`src/rtl/fnc_uart_pkg.sv`:
```
// rtl/fnc_uart_pkg.sv - shared state encoding, parity codes and frame-width helper for the UART transmitter
package fnc_uart_pkg;

   typedef enum logic [2:0] {
      ST_IDLE,
      ST_START,
      ST_DATA,
      ST_PARITY,
      ST_STOP
   } tx_state_e;

   localparam logic [1:0] PAR_NONE  = 2'b00;
   localparam logic [1:0] PAR_EVEN  = 2'b01;
   localparam logic [1:0] PAR_ODD   = 2'b10;
   localparam logic [3:0] DBITS_MIN = 4'd5;

   // Requested data-bit count folded into the supported window [DBITS_MIN, max_bits].
   function automatic logic [3:0] clamp_dbits(input logic [3:0] req, input logic [3:0] max_bits);
      if (req < DBITS_MIN) return DBITS_MIN;
      if (req > max_bits) return max_bits;
      return req;
   endfunction

endpackage

```
`src/rtl/fnc_uart_fifo.sv`:
```
// rtl/fnc_uart_fifo.sv - synchronous FIFO with registered occupancy and flush
module fnc_uart_fifo #(
   parameter int WIDTH = 8,
   parameter int DEPTH = 16
) (
   input  logic                       clk,
   input  logic                       rst,
   input  logic                       flush,
   input  logic                       push,
   input  logic                       pop,
   input  logic [WIDTH-1:0]           din,
   output logic [WIDTH-1:0]           dout,
   output logic [$clog2(DEPTH):0]     level,
   output logic                       full,
   output logic                       empty
);
   localparam int AW = $clog2(DEPTH);

   logic [WIDTH-1:0] mem_q [DEPTH];
   logic [AW-1:0]    wr_ptr_q, rd_ptr_q;
   logic [AW:0]      cnt_q;
   logic             do_push, do_pop;

   assign full    = (cnt_q == (AW+1)'(DEPTH));
   assign empty   = (cnt_q == '0);
   assign level   = cnt_q;
   assign dout    = mem_q[rd_ptr_q];
   assign do_push = push && !full && !flush;
   assign do_pop  = pop && !empty && !flush;

   always_ff @(posedge clk) begin
      if (do_push) mem_q[wr_ptr_q] <= din;
   end

   always_ff @(posedge clk) begin
      if (rst || flush) begin
         wr_ptr_q <= '0;
         rd_ptr_q <= '0;
         cnt_q    <= '0;
      end else begin
         if (do_push) wr_ptr_q <= wr_ptr_q + AW'(1);
         if (do_pop)  rd_ptr_q <= rd_ptr_q + AW'(1);
         case ({do_push, do_pop})
            2'b10:   cnt_q <= cnt_q + (AW+1)'(1);
            2'b01:   cnt_q <= cnt_q - (AW+1)'(1);
            default: cnt_q <= cnt_q;
         endcase
      end
   end

endmodule

```
`src/rtl/fnc_uart_txp.sv`:
```
// rtl/fnc_uart_txp.sv - FIFO-buffered UART transmitter with runtime frame format
module fnc_uart_txp
   import fnc_uart_pkg::*;
#(
   parameter int DW         = 8,
   parameter int FIFO_DEPTH = 16,
   parameter int OSR        = 16,
   parameter int CNT_W      = 32
) (
   input  logic                           clk,
   input  logic                           rst,
   input  logic                           uart_en,
   input  logic [CNT_W-1:0]               refclk_st,
   input  logic [3:0]                     cfg_dbits,
   input  logic [1:0]                     cfg_parity,
   input  logic                           cfg_stop2,
   input  logic                           wr_en,
   input  logic [DW-1:0]                  wr_data,
   output logic                           fifo_full,
   output logic [$clog2(FIFO_DEPTH):0]    fifo_level,
   output logic                           ovf_err,
   input  logic                           err_clr,
   output logic                           tx_busy,
   output logic                           txd
);
   localparam int             OSW       = (OSR > 1) ? $clog2(OSR) : 1;
   localparam logic [3:0]     DBITS_MAX = 4'(DW);
   localparam logic [OSW-1:0] OS_LAST   = OSW'(OSR - 1);

   tx_state_e        state_q, state_d;
   logic [CNT_W-1:0] cnt_q, cnt_d;
   logic [OSW-1:0]   os_q, os_d;
   logic [3:0]       bcnt_q, bcnt_d;
   logic [DW-1:0]    shift_q, shift_d;
   logic             par_bit_q, par_bit_d;
   logic             par_en_q, par_en_d;
   logic             stop2_q, stop2_d;
   logic [3:0]       dbits_q, dbits_d;
   logic             txd_q, txd_d;
   logic             ovf_q;

   logic             fifo_pop, fifo_empty, fifo_flush;
   logic [DW-1:0]    fifo_dout;
   logic             tick, bit_end, start_frame;
   logic [3:0]       new_dbits;
   logic [DW-1:0]    new_word;

   assign fifo_flush = !uart_en;

   fnc_uart_fifo #(
      .WIDTH (DW),
      .DEPTH (FIFO_DEPTH)
   ) u_fifo (
      .clk   (clk),
      .rst   (rst),
      .flush (fifo_flush),
      .push  (wr_en),
      .pop   (fifo_pop),
      .din   (wr_data),
      .dout  (fifo_dout),
      .level (fifo_level),
      .full  (fifo_full),
      .empty (fifo_empty)
   );

   assign tick    = (cnt_q == '0);
   assign bit_end = tick && (os_q == OS_LAST);

   // Head-of-FIFO word with bits beyond the selected width cleared, ready to latch.
   always_comb begin
      new_dbits = clamp_dbits(cfg_dbits, DBITS_MAX);
      new_word  = '0;
      for (int i = 0; i < DW; i++) begin
         if (4'(i) < new_dbits) new_word[i] = fifo_dout[i];
      end
   end

   always_comb begin
      state_d     = state_q;
      cnt_d       = cnt_q;
      os_d        = os_q;
      bcnt_d      = bcnt_q;
      shift_d     = shift_q;
      par_bit_d   = par_bit_q;
      par_en_d    = par_en_q;
      stop2_d     = stop2_q;
      dbits_d     = dbits_q;
      txd_d       = txd_q;
      fifo_pop    = 1'b0;
      start_frame = 1'b0;

      if (state_q == ST_IDLE) begin
         cnt_d = refclk_st;
         os_d  = '0;
      end else if (tick) begin
         cnt_d = refclk_st;
         os_d  = bit_end ? '0 : os_q + OSW'(1);
      end else begin
         cnt_d = cnt_q - CNT_W'(1);
      end

      case (state_q)
         ST_IDLE: begin
            txd_d = 1'b1;
            if (!fifo_empty) start_frame = 1'b1;
         end
         ST_START: begin
            if (bit_end) begin
               state_d = ST_DATA;
               txd_d   = shift_q[0];
               shift_d = shift_q >> 1;
               bcnt_d  = 4'd1;
            end
         end
         ST_DATA: begin
            if (bit_end) begin
               if (bcnt_q == dbits_q) begin
                  state_d = par_en_q ? ST_PARITY : ST_STOP;
                  txd_d   = par_en_q ? par_bit_q : 1'b1;
                  bcnt_d  = 4'd1;
               end else begin
                  txd_d   = shift_q[0];
                  shift_d = shift_q >> 1;
                  bcnt_d  = bcnt_q + 4'd1;
               end
            end
         end
         ST_PARITY: begin
            if (bit_end) begin
               state_d = ST_STOP;
               txd_d   = 1'b1;
               bcnt_d  = 4'd1;
            end
         end
         ST_STOP: begin
            if (bit_end) begin
               if (!stop2_q || bcnt_q == 4'd2) begin
                  state_d = ST_IDLE;
                  txd_d   = 1'b1;
                  if (!fifo_empty) start_frame = 1'b1;
               end else begin
                  bcnt_d = 4'd2;
               end
            end
         end
         default: begin
            state_d = ST_IDLE;
            txd_d   = 1'b1;
         end
      endcase

      // Frame start restarts bit timing so the start bit is a full bit time.
      if (start_frame) begin
         fifo_pop  = 1'b1;
         state_d   = ST_START;
         txd_d     = 1'b0;
         cnt_d     = refclk_st;
         os_d      = '0;
         bcnt_d    = '0;
         shift_d   = new_word;
         dbits_d   = new_dbits;
         par_en_d  = (cfg_parity == PAR_EVEN) || (cfg_parity == PAR_ODD);
         par_bit_d = (^new_word) ^ (cfg_parity == PAR_ODD);
         stop2_d   = cfg_stop2;
      end

      if (!uart_en) begin
         fifo_pop = 1'b0;
         state_d  = ST_IDLE;
         txd_d    = 1'b1;
         cnt_d    = refclk_st;
         os_d     = '0;
      end
   end

   always_ff @(posedge clk) begin
      if (rst) begin
         state_q   <= ST_IDLE;
         cnt_q     <= '0;
         os_q      <= '0;
         bcnt_q    <= '0;
         shift_q   <= '0;
         par_bit_q <= 1'b0;
         par_en_q  <= 1'b0;
         stop2_q   <= 1'b0;
         dbits_q   <= DBITS_MIN;
         txd_q     <= 1'b1;
      end else begin
         state_q   <= state_d;
         cnt_q     <= cnt_d;
         os_q      <= os_d;
         bcnt_q    <= bcnt_d;
         shift_q   <= shift_d;
         par_bit_q <= par_bit_d;
         par_en_q  <= par_en_d;
         stop2_q   <= stop2_d;
         dbits_q   <= dbits_d;
         txd_q     <= txd_d;
      end
   end

   // A write against a full FIFO outranks a same-cycle clear.
   always_ff @(posedge clk) begin
      if (rst) begin
         ovf_q <= 1'b0;
      end else if (wr_en && fifo_full) begin
         ovf_q <= 1'b1;
      end else if (err_clr) begin
         ovf_q <= 1'b0;
      end
   end

   assign ovf_err = ovf_q;
   assign tx_busy = (state_q != ST_IDLE);
   assign txd     = txd_q;

endmodule

```
`config.mk`:
```
export PLATFORM = asap7
export DESIGN_NAME = fnc_uart_txp
export DESIGN_NICKNAME = d
export VERILOG_FILES = /design/src/rtl/fnc_uart_pkg.sv /design/src/rtl/fnc_uart_fifo.sv /design/src/rtl/fnc_uart_txp.sv
export SDC_FILE = /design/constraint.sdc
export NUM_CORES = 1
export LEC_CHECK = 0
export BUFFER_PORTS_ARGS = -buffer_cell BUFx2_ASAP7_75t_R
export CORE_MARGIN = 1
export CORE_UTILIZATION = 66
export CORNER = BC
export CTS_CLUSTER_SIZE = 10
export DETAILED_ROUTE_END_ITERATION = 10
export HOLD_SLACK_MARGIN = 3.0
export MAX_ROUTING_LAYER = M5
export PLACE_DENSITY = 0.87
export REMOVE_ABC_BUFFERS = 1
export SLEW_MARGIN = 20
export SYNTH_ARGS = -nofsm -noshare
export SYNTH_HDL_FRONTEND = slang
export SYNTH_SLANG_ARGS = --single-unit
```
`constraint.sdc`:
```
# times in ps, capacitances in fF
create_clock -name clk -period 490 [get_ports clk]
set_input_delay 73.5 -clock clk [delete_from_list [all_inputs] [get_ports clk]]
set_output_delay 73.5 -clock clk [all_outputs]
set_load 2 [all_outputs]
```
## After elaboration in Yosys (flattened, before gate mapping)

Memories as Yosys holds them, arrays and structs flattened. A register that Yosys moved wholly into a read port is not among the register bits.
Index checks and enable logic that the tools add are counted.

| storage, ports and cells | value |
|---|---|
| register bits | 73 |
| bits in writable memories | 128 |
| output and inout port bits | 9 |
| word-level logic and storage cells | 158 |
| memories | 1 |

Memory list:

| memory | words | bits a word | read ports | clocked after memory_dff | wr ports | line | RTL |
|---|---|---|---|---|---|---|---|
| u_fifo.mem_q | 16 | 8 | 1 | 1 | 1 | fnc_uart_fifo.sv:19 | `logic [WIDTH-1:0] mem_q [DEPTH];` |

| cells by class | value |
|---|---|
| add/subtract/negate cells | 7 |
| order comparisons | 10 |
| equal/unequal tests | 28 |
| muxes and demuxes | 62 |
| bitwise gates (word level) | 3 |
| reductions and logical operators | 32 |

Operators by type and width:

| kind | count |
|---|---|
| $mux W32 | 4 |
| $mux W4 | 12 |
| $logic_not A32 Y1 | 1 |
| $mux W8 | 4 |
| $sub A32 B1 Y32 const B | 1 |
| $mux W1 | 29 |
| $mux W3 | 7 |
| $ne A3 B3 Y1 const B | 7 |
| $add A4 B1 Y4 const B | 4 |
| $lt A3 B4 Y1 const A | 4 |
| $ne A2 B2 Y1 const B | 8 |
| $pmux W8 S2 | 1 |
| $pmux W3 S5 | 1 |
| $reduce_and A7 Y1 | 2 |
| $pmux W4 S3 | 1 |
| $pmux W5 S2 | 1 |
| $reduce_and A5 Y1 | 2 |
| $reduce_bool A3 Y1 | 3 |
| $lt A1 B4 Y1 const A | 2 |
| $lt A2 B4 Y1 const A | 2 |
| $reduce_xor A8 Y1 | 1 |
| $eq A3 B2 Y1 const B | 2 |
| $logic_and A1 B1 Y1 | 6 |
| $reduce_or A2 Y1 | 3 |
| other kinds (25) | 34 |

## Longest topological paths before layout

Gate-level depths: netlist (run 1).

| depth | value |
|---|---|
| word-level depth | 11 |
| mapped depth | 14 |

## By module

A second synthesis (run 1) with hierarchy kept.

| second synthesis, totals | value |
|---|---|
| cells, all modules | 1238 |
| area, all modules | 157.858 sq um |

Modules (own cells, without submodules):

| module | times used | cells an instance | area each (sq um) | seq. area each (sq um) |
|---|---|---|---|---|
| fnc_uart_fifo | 1 | 810 | 102.483 | 42.282 |
| fnc_uart_txp | 1 | 428 | 55.375 | 17.496 |

## Least setup slack after synthesis (run 1)

Ideal clock, no wire load.

| path | value |
|---|---|
| path kind | register -> register |
| start point | register cnt_q[24] |
| end point | register u_fifo.cnt_q[4] (netlist: u_fifo.level[4]) |
| data arrival time | 333.3 ps |
| slack | 141.7 ps |
| stages on the path, launching flop included | 14 |
| path buffers | 2 |
| clock period less this slack | 348.3 ps |
| cells stage by stage | DFFHQNx1 -> AND4x1 -> AND5x1 -> AND3x2 -> NAND3x1 -> AOI221x1 -> BUFx6f -> BUFx2 -> AND3x1 -> FAx1 -> OR5x1 -> OA21x2 -> XNOR2x2 -> AND2x2 |

| between the ends | value |
|---|---|
| word-level cells in the longest chain between the ends | 10 |

Ends and longest elaborated chain:

| element | line | RTL |
|---|---|---|
| start, declared | fnc_uart_txp.sv:31 | `logic [CNT_W-1:0] cnt_q, cnt_d;` |
| start signal, assigned | fnc_uart_txp.sv:190 | `cnt_q <= cnt_d;` |
| $logic_not A32 Y1 * | fnc_uart_txp.sv:66 | `assign tick = (cnt_q == '0);` |
| $logic_and A1 B1 Y1 * | fnc_uart_txp.sv:67 | `assign bit_end = tick && (os_q == OS_LAST);` |
| $mux W1 * | fnc_uart_txp.sv:136 | `if (bit_end) begin` |
| $pmux W1 S2 * | fnc_uart_txp.sv:102 | `case (state_q)` |
| $mux W1 * | fnc_uart_txp.sv:153 | `if (start_frame) begin` |
| $mux W1 * | fnc_uart_txp.sv:167 | `if (!uart_en) begin` |
| $logic_and A1 B1 Y1 * (2 in series) | fnc_uart_fifo.sv:29 | `assign do_pop = pop && !empty && !flush;` |
| $eq A2 B1 Y1 / $eq A2 B2 Y1 (equally long branches) | fnc_uart_fifo.sv:43 | `case ({do_push, do_pop})` |
| $pmux W5 S2 / $reduce_bool A2 Y1 (equally long branches) | n/a |  |
| end signal, assigned | fnc_uart_fifo.sv:44 | `2'b10: cnt_q <= cnt_q + (AW+1)'(1);` |
| end signal, assigned | fnc_uart_fifo.sv:45 | `2'b01: cnt_q <= cnt_q - (AW+1)'(1);` |
| end signal, assigned | fnc_uart_fifo.sv:46 | `default: cnt_q <= cnt_q;` |
| end, declared | fnc_uart_fifo.sv:21 | `logic [AW:0] cnt_q;` |

Mark *: on every way between the ends. The rest lies on a longest branch, timed or not.
A chain may end at the register's enable or synchronous reset.

==> metrics.yaml, run 1 <==
layout:
  fillers: 1097
  layout.nets: 1237
  diodes: 0
  synthToLayoutAreaGrowth_pct: 4.643
  drive_above_1_share_pct: 30.81
logic_synthesis:
  synthArstFlopShare_pct: 0
  ys_types: 35
  syn_inst: 1169
  synth_seq_cells: 205
  synth_area_leader_cell: "DFFHQNx1"
  synth_common_cells: "205 x DFFHQNx1, 160 x AO21x1, 138 x NOR2x1"
  yosys.area.top_type_share_pct: 40.42
  yosysWarnings: 1
  ys.flop_type: "DFFHQNx1"
  ys_seq_area_share_pct: 40.42
  syn_area_um2: 147.9
  synth.most_common_cell: "DFFHQNx1"
  synth_area_leaders: "DFFHQNx1 40%, AO21x1 9.5%, NOR2x1 8.2%"
  synth.avg_cell_area_um2: 0.1265
grt:
  grt_pass1_wl_um: 4175
  grt_max_degree: 103
  track_usage_pct: 14.18
  grt_pass1_vias: 8860
  gr-total-overflow: 0
placement:
  io_buffers: 60
  dp_slack_ps: 144.8
  hpwl_um: 1682
  gp_congestion: 0.5852
clock_network:
  cts_root_buffer: "BUFx4"
  max-clock-path-buffers: 3
  cts_made_buffers: 24
  clk_latency_ps: 70
  cts_tree: "built"
  clk_pin_slew_ps: 12
  htree_levels: 1
  cts-resized-gates: 0
  cts_setup_buffers: 0
  cts.sinks: 205
  cts_hold_buf: 0
floorplanning:
  initial_core_util_pct: 66.82
  dieArea_um2: 287.9
  placement_rows: 55
  die_y_um: 16.97
  fp.dieW_um: 16.97
  core_area_um2: 221.3
  io_pins: 61
worst_setup_path:
  cp_max_fo: 102
  r2r-end: "par_bit_q"
  reg2reg_slack_ps: 138
  ff2ff_path_depth: 9
  cp.arrival_ps: 413
  cp-end-kind: "register"
  startpoint_type: "register"
  worst-setup-path-type: "register to register"
  critPathRequiredTime_ps: 550
  endpoint: "par_bit_q"
pwr:
  power_frac_comb_pct: 39.5
  ir_drop_mv: 7.147
  switchingPower_w: 0.0006358
  internal-power_w: 0.001416
  powerDensity_mw_per_mm2: 13260
  p_leak_nw: 102.4
  sw_frac_of_total_pct: 30.99
  p_total_w: 0.002052
  clockPowerShare_pct: 21.5
  p_seq_share_pct: 39.0
route:
  dr_total_vias: 9652
  wl_um: 2604
  drcViolationCount: 0
  first_pass_iters: 4
  post_drt_wl_per_cell_um: 2.006
  ant_nets: 0
  drtIter0Drc: 288
  viasPerCell: 7.436
timing:
  fin_crit_ps: 352.3
  setup_viol: 0
  setup_slack_ps: 137.7
  finClkSkew_ps: 5.087
  rsz0062_at_grt: "false"
  slew-limit-headroom_pct: 17.98
  maxSlewViolCount: 0
  fin_setup_tns_ps: 0
  worstMarginPinSlew_ps: 262.5
  hold_viol: 0
  fin_crit_sh_pct: 71.89
  max_freq_mhz: 2839
hold_path:
  hold_class: "primary input to register"
run_status:
  status: "finished clean"
flow_run:
  drv_cap: 0
==> worst max-delay path: stages (launching register included) <==
cell and delay [ps]:
DFFHQNx2 42, BUFx6f 24, OA211x2 61, OA33x2 30, AND2x2 18, XNOR2x2 21
XNOR2x2 26, XNOR2x1 17, XNOR2x1 17, AOI21x1 9
==> registers in the layout (all words and copies together), names as in the netlist, 3 cells and up, named ones only <==
register	cells
u_fifo.level	5
u_fifo.rd_ptr_q	4
cnt_q	32
bcnt_q	4
u_fifo.mem_q	128
shift_q	8
dbits_q	4
u_fifo.wr_ptr_q	4
os_q	4
state_q	3
==> layer usage <==
layer,vias to the layer above,routed length (um),track usage (%)
M5,0,72,2.165
M7,-,0,-
M1,3931,-,-
M2,5155,984,25.31
M3,493,1321,23.39
M6,0,0,-
M4,73,225,1.842
==> layout by cell type (no fill, tap or decap), types with 8 or more instances in the layout <==
| cell type | n |
|---|---|
| XNOR2x2 | 30 |
| OA211x2 | 74 |
| XOR2x2 | 10 |
| AND4x1 | 12 |
| NOR2x1 | 138 |
| NAND2x1 | 107 |
| BUFx8 | 22 |
| AO21x1 | 160 |
| AND5x1 | 8 |
| INVx1 | 102 |
| AOI21x1 | 10 |
| BUFx2 | 64 |
| DFFHQNx1 | 204 |
| AND2x2 | 88 |
| OA21x2 | 38 |
| AND3x1 | 37 |
| OA33x2 | 14 |
| OR3x1 | 17 |
==> stage by stage <==
stage          std cells  instance area, um^2  hold WS, ps  util, %
2_1_floorplan       1094                142.2        43.06        -
3_3_place_gp        1268                150.2        44.45    67.86
3_5_place_dp        1268                150.2        44.75    67.86
4_1_cts             1298                154.8        17.61    69.92
5_1_grt             1298                154.8        14.60    69.92
6_report            1298                154.8        19.84    69.92
==> worst min-delay path by stage <==
stage / from / end / slack, ps / cells past startpoint
2_1_floorplan: par_bit_q / par_bit_q / 43 / 2
4_1_cts: refclk_st[31] / cnt_q[31] / 18 / 2
6_report: refclk_st[31] / cnt_q[31] / 20 / 2
3_3_place_gp: par_bit_q / par_bit_q / 44 / 2
3_5_place_dp: par_bit_q / par_bit_q / 45 / 2
5_1_grt: refclk_st[31] / cnt_q[31] / 15 / 2
==> power groups by stage <==
stage | sequential (W) | clock, W | combinational (W)
2_1_floorplan | 0.000842 | 0 | 0.000688
3_3_place_gp | 0.000819 | 0 | 0.000798
3_5_place_dp | 0.000820 | 0 | 0.000804
4_1_cts | 0.000801 | 0.000443 | 0.000808
5_1_grt | 0.000804 | 0.000462 | 0.000839
6_report | 0.000801 | 0.000440 | 0.000811
==> logic make-up after synthesis <==
logic type | count (synthesis) | share of synthesized area, %
buffers and inverters | 177 | 6.872
DFF | 205 | 40.42
AOI/OAI and AO/OA | 307 | 21.10
and+or+nand+nor | 437 | 26.90
adders and majority gates | 1 | 0.1380
xor gates and xnor gates | 42 | 4.575
==> layout make-up <==
class | instances | area (um^2) | share of cell area, %
Multi-Input combinational cell | 787 | 77.94 | 50.37
Sequential cell | 205 | 59.79 | 38.64
Clock buffer | 30 | 4.564 | 2.949
Inverter | 102 | 4.461 | 2.883
Tap cell | 110 | 3.208 | 2.073
Timing Repair Buffer | 64 | 4.782 | 3.090
No activity file was read; power rests on OpenSTA's default activity.
==> run 2, diff against run 1 <==
--- a/config.mk
+++ b/config.mk
@@ -7,13 +7,13 @@
 export LEC_CHECK = 0
 export BUFFER_PORTS_ARGS = -buffer_cell BUFx2_ASAP7_75t_R
 export CORE_MARGIN = 1
-export CORE_UTILIZATION = 66
+export CORE_UTILIZATION = 55
 export CORNER = BC
 export CTS_CLUSTER_SIZE = 10
 export DETAILED_ROUTE_END_ITERATION = 10
 export HOLD_SLACK_MARGIN = 3.0
 export MAX_ROUTING_LAYER = M5
-export PLACE_DENSITY = 0.87
+export PLACE_DENSITY = 0.78
 export REMOVE_ABC_BUFFERS = 1
 export SLEW_MARGIN = 20
 export SYNTH_ARGS = -nofsm -noshare
==> constraint.sdc (replaced) <==
# times in ps, capacitances in fF
create_clock -name clk -period 320 [get_ports clk]
set_input_delay 48 -clock clk [delete_from_list [all_inputs] [get_ports clk]]
set_output_delay 48 -clock clk [all_outputs]
set_load 2 [all_outputs]
==> metrics.yaml, run 2 (synthesized netlist as in run 1, its figures left out) <==
run_status:
  status: "finished clean"
layout:
  diodes: 0
  regMostFlops: "u_fifo.mem_q"
  layout.nets: 1288
  drive_above_1_share_pct: 33.87
  fillers: 1330
  seq_area_um2: 59.79
  largestRegisters: "u_fifo.mem_q: 128 flops, cnt_q: 32 flops, shift_q: 8 flops"
  largest_reg_flops: 128
  final_cell_mix: "204 x DFFHQNx1, 160 x AO21x1, 138 x NOR2x1, 107 x NAND2x1, 102 x INVx1"
  fin_area_um2: 159.7
  multi_input_area_um2: 77.94
  synthToLayoutAreaGrowth_pct: 7.976
  layout_commonest_cell: "DFFHQNx1"
  fin_cells: 1363
pwr:
  p_total_w: 0.003197
  ir_drop_mv: 14.50
  internal-power_w: 0.002202
  powerDensity_mw_per_mm2: 20020
  switchingPower_w: 0.0009951
  sw_frac_of_total_pct: 31.13
  p_seq_share_pct: 38.3
  clockPowerShare_pct: 22.2
  power_frac_comb_pct: 39.5
  p_leak_nw: 107.1
timing:
  fin_crit_ps: 306.9
  max_freq_mhz: 3258
  maxSlewViolCount: 0
  fin_hold_ws_ps: 6.175
  worstMarginPinSlew_ps: 122.1
  hold_viol: 0
  rsz0062_at_grt: "false"
  setup_viol: 0
  finClkSkew_ps: 6.336
  fin_crit_sh_pct: 95.92
  slew-limit-headroom_pct: 61.85
hold_path:
  hold_class: "primary input to register"
floorplanning:
  dieArea_um2: 338.5
  initial_core_util_pct: 55.79
  placement_rows: 60
  fp.dieW_um: 18.40
  core_area_um2: 265.1
  die_y_um: 18.40
  io_pins: 61
worst_setup_path:
  path_buf_inv: 0
  startpoint_type: "register"
  crit_path_max_incr_delay_ps: 47
  cp_max_fo: 4
  cp.arrival_ps: 370
  cp-end-kind: "register"
  worst-setup-path-type: "register to register"
  critPathTopFamily: "simple AND/OR/NAND/NOR gates"
  path_cells: "AND4x1, AND5x1, AND3x2, NAND3x1, AOI221x1, AND3x1, FAx1, OR5x1, OA21x2, XNOR2x2, AND2x2"
  cp_slowest_cell: "DFFHQNx1"
  critPathRequiredTime_ps: 383
route:
  wl_um: 2659
  dr_total_vias: 9847
  drtIter0Drc: 283
  first_pass_iters: 4
  ant_nets: 0
  viasPerCell: 7.225
  post_drt_wl_per_cell_um: 1.951
  drcViolationCount: 0
clock_network:
  cts_root_buffer: "BUFx4"
  cts_tree: "built"
  cts-resized-gates: 0
  cts_made_buffers: 25
  clk_pin_slew_ps: 12
  cts.sinks: 205
  htree_levels: 1
  clk_latency_ps: 72
  max-clock-path-buffers: 3
  cts_hold_buf: 31
  cts_setup_buffers: 0
grt:
  track_usage_pct: 12.22
  grt_pass1_wl_um: 4313
  grt_max_degree: 57
  gr-total-overflow: 0
  grt_pass1_vias: 8949
placement:
  io_buffers: 60
  gp_congestion: 0.5879
  hpwl_um: 1767
  placed_cells: 1296
  dpl_cell_area_um2: 152.3
flow_run:
  drv_cap: 0
[run 2: changes by cell type in the layout (fill, tap and decap cells not counted)]
cell	delta
BUFx2	+34
BUFx6f	+5
BUFx4f	+1
INVx3	+1
INVx5	+1
BUFx3	+13
[run 2: cell type report]
class	instances	area share [%]
Inverter	102	2.794
Clock inverter	2	0.1096
Sequential cell	205	37.45
Tap cell	120	2.191
Timing Repair Buffer	114	5.625
Multi-Input combinational cell	787	48.81
Clock buffer	33	3.022
[run 2: worst paths after layout]
path | depth (start not counted) | slack, ps | startpoint | endpoint
max | 11 | 13 | cnt_q[27] | u_fifo.level[4]
min | 3 | 6 | cfg_dbits[3] | dbits_q[2]
max reg2reg | 11 | 13 | cnt_q[27] | u_fifo.level[4]
min reg2reg | 2 | 45 | u_fifo.mem_q[15][5] | u_fifo.mem_q[15][5]
[run 2: routing by layer]
| layer | vias up | track usage (%) | wire (um) |
|---|---|---|---|
| M7 | - | - | 0 |
| M6 | 0 | - | 0 |
| M5 | 0 | 1.714 | 63 |
| M4 | 61 | 1.969 | 213 |
| M3 | 411 | 19.31 | 1300 |
| M2 | 5337 | 22.57 | 1082 |
| M1 | 4038 | - | - |
[run 2: worst min-delay path: cells and delay by family]
family	cells	cell delay (ps)
buf+inv	1	16
compound gates	1	15
simple gates	1	9
[run 2: power by group through the flow]
stage,Combinational (W),Clock [W],Sequential (W)
after floorplan,0.00105,0,0.00129
after global placement,0.00124,0,0.00125
after detailed placement,0.00125,0,0.00125
after CTS,0.00126,0.000716,0.00122
after global routing,0.00131,0.000747,0.00123
final,0.00126,0.000710,0.00122
[run 2: through the flow]
stage | util [%] | setup TNS (ps) | setup WS [ps]
after detailed placement | 57.48 | 0 | 12.20
after global placement | 57.48 | 0 | 18.61
final | 60.24 | 0 | 13.07
after global routing | 60.24 | 0 | 8.133
after CTS | 60.21 | 0 | 16.35
after floorplan | - | -845.4 | -140.9
==> run 3, diff against run 2 <==
--- a/config.mk
+++ b/config.mk
@@ -7,13 +7,13 @@
 export LEC_CHECK = 0
 export BUFFER_PORTS_ARGS = -buffer_cell BUFx2_ASAP7_75t_R
 export CORE_MARGIN = 1
-export CORE_UTILIZATION = 55
+export CORE_UTILIZATION = 61
 export CORNER = BC
-export CTS_CLUSTER_SIZE = 10
+export CTS_CLUSTER_SIZE = 8
 export DETAILED_ROUTE_END_ITERATION = 10
 export HOLD_SLACK_MARGIN = 3.0
 export MAX_ROUTING_LAYER = M5
-export PLACE_DENSITY = 0.78
+export PLACE_DENSITY = 0.82
 export REMOVE_ABC_BUFFERS = 1
 export SLEW_MARGIN = 20
 export SYNTH_ARGS = -nofsm -noshare
==> constraint.sdc (replaced) <==
# times in ps, capacitances in fF
create_clock -name clk -period 315 [get_ports clk]
set_input_delay 47.25 -clock clk [delete_from_list [all_inputs] [get_ports clk]]
set_output_delay 47.25 -clock clk [all_outputs]
set_load 2 [all_outputs]
==> metrics.yaml, run 3 (synthesized netlist as in run 1, its figures left out) <==
timing:
  max_freq_mhz: 3303
  setup_slack_ps: 12.25
  hold_viol: 0
  fin_crit_ps: 302.7
  slew-limit-headroom_pct: 63.29
  fin_crit_sh_pct: 96.11
  rsz0062_at_grt: "false"
  finClkSkew_ps: 5.598
  fin_hold_ws_ps: 7.512
  worstMarginPinSlew_ps: 117.5
  setup_viol: 0
  maxSlewViolCount: 0
clock_network:
  cts_root_buffer: "BUFx4"
  cts.sinks: 205
  cts_tree: "built"
  cts_hold_buf: 35
  max-clock-path-buffers: 3
  cts_setup_buffers: 0
  cts-resized-gates: 0
  cts_made_buffers: 29
  htree_levels: 1
  clk_pin_slew_ps: 11
  clk_latency_ps: 73
floorplanning:
  core_area_um2: 238.5
  io_pins: 61
  placement_rows: 57
  initial_core_util_pct: 62.00
  die_y_um: 17.57
  dieArea_um2: 308.7
  fp.dieW_um: 17.57
layout:
  final_cell_mix: "204 x DFFHQNx1, 160 x AO21x1, 138 x NOR2x1, 107 x NAND2x1, 102 x INVx1"
  layout.nets: 1297
  layout_commonest_cell: "DFFHQNx1"
  largest_reg_flops: 128
  fillers: 1244
  largestRegisters: "u_fifo.mem_q: 128 flops, cnt_q: 32 flops, shift_q: 8 flops"
  fin_area_um2: 159.9
  drive_above_1_share_pct: 33.92
  synthToLayoutAreaGrowth_pct: 8.104
  regMostFlops: "u_fifo.mem_q"
  diodes: 0
  final_util_pct: 67.03
  fin_cells: 1358
placement:
  dpl_cell_area_um2: 152.1
  dp_slack_ps: 10.89
  io_buffers: 60
  hpwl_um: 1793
  placed_cells: 1291
  gp_congestion: 0.5862
hold_path:
  min_to: "u_fifo.mem_q[2][2]"
  whs_path_depth: 2
  hold_start: "wr_data[2]"
  hold_class: "primary input to register"
worst_setup_path:
  r2r-start: "cnt_q[19]"
  cp.arrival_ps: 366
  startpoint_type: "register"
  r2r-end: "u_fifo.level[4]"
  cp-end-kind: "register"
  ff2ff_path_depth: 11
  worst-setup-path-type: "register to register"
  reg2reg_slack_ps: 12
  critPathRequiredTime_ps: 378
  cp_max_fo: 4
route:
  post_drt_wl_per_cell_um: 1.996
  wl_um: 2710
  m2_length_um: 1054
  drcViolationCount: 0
  dr_wl_m3_um: 1320
  first_pass_iters: 4
  viasPerCell: 7.350
  wl_m4_um: 268
  dr_total_vias: 9981
  ant_nets: 0
  drtIter0Drc: 250
pwr:
  powerDensity_mw_per_mm2: 20570
  p_leak_nw: 107.1
  ir_drop_mv: 13.97
grt:
  grt_pass1_wl_um: 4377
  grt_pass1_vias: 9222
  track_usage_pct: 13.84
  grt_max_degree: 57
  gr-total-overflow: 0
flow_run:
  drv_cap: 0
run_status:
  status: "finished clean"
run 3: worst max-delay path, cell delays in order, from the launching register on:
cell,delay [ps]
DFFHQNx1,45
AND3x1,22
AND5x1,37
AND3x2,28
NAND3x1,13
AOI221x1,16
AND3x1,24
FAx1,24
OR5x1,36
OA21x2,14
XNOR2x2,20
AND2x2,14
run 3: where the power goes:
part	internal, W	switching (W)	leakage [nW]	total (W)
registers	0.00115	0.0000899	28.9	0.00124
clock network	0.000421	0.000330	4.46	0.000751
logic	0.000706	0.000586	73.7	0.00129
run 3: through the flow:
step / power (W) / TNS, ps
after floorplan: 0.002380 / -911.4
after global placement: 0.002536 / 0
after detailed placement: 0.002547 / 0
after CTS: 0.003288 / 0
after global routing: 0.003378 / 0
final: 0.003288 / 0
run 3: how the worst max path moves through the flow:
stage                                 end  slack, ps  cells past startpoint  startpoint
final                     u_fifo.level[4]         12                     11   cnt_q[19]
after detailed placement  u_fifo.level[4]         11                     11   cnt_q[19]
after CTS                 u_fifo.level[4]         13                     11   cnt_q[19]
after global routing      u_fifo.level[4]          4                     12    cnt_q[3]
after floorplan                 par_bit_q       -146                      8    register
after global placement    u_fifo.level[4]         15                     11   cnt_q[19]
run 3: area by class of cell:
cell class,count,area (um^2),area share (%)
multi-input cells,787,77.94,48.76
flip-flops and latches,205,59.79,37.40
repair buffers,119,9.185,5.746
clock buffers,31,5.161,3.228
inverters,102,4.461,2.791
well taps,114,3.324,2.079
run 3: metal layers:
| layer | track usage, % | vias up | share of wire (%) |
|---|---|---|---|
| M7 | - | - | 0 |
| M1 | - | 4048 | - |
| M6 | - | 0 | 0 |
| M5 | 1.925 | 0 | 2.4 |
| M4 | 2.309 | 68 | 9.9 |
| M2 | 25.07 | 5348 | 39 |
| M3 | 22.22 | 517 | 49 |
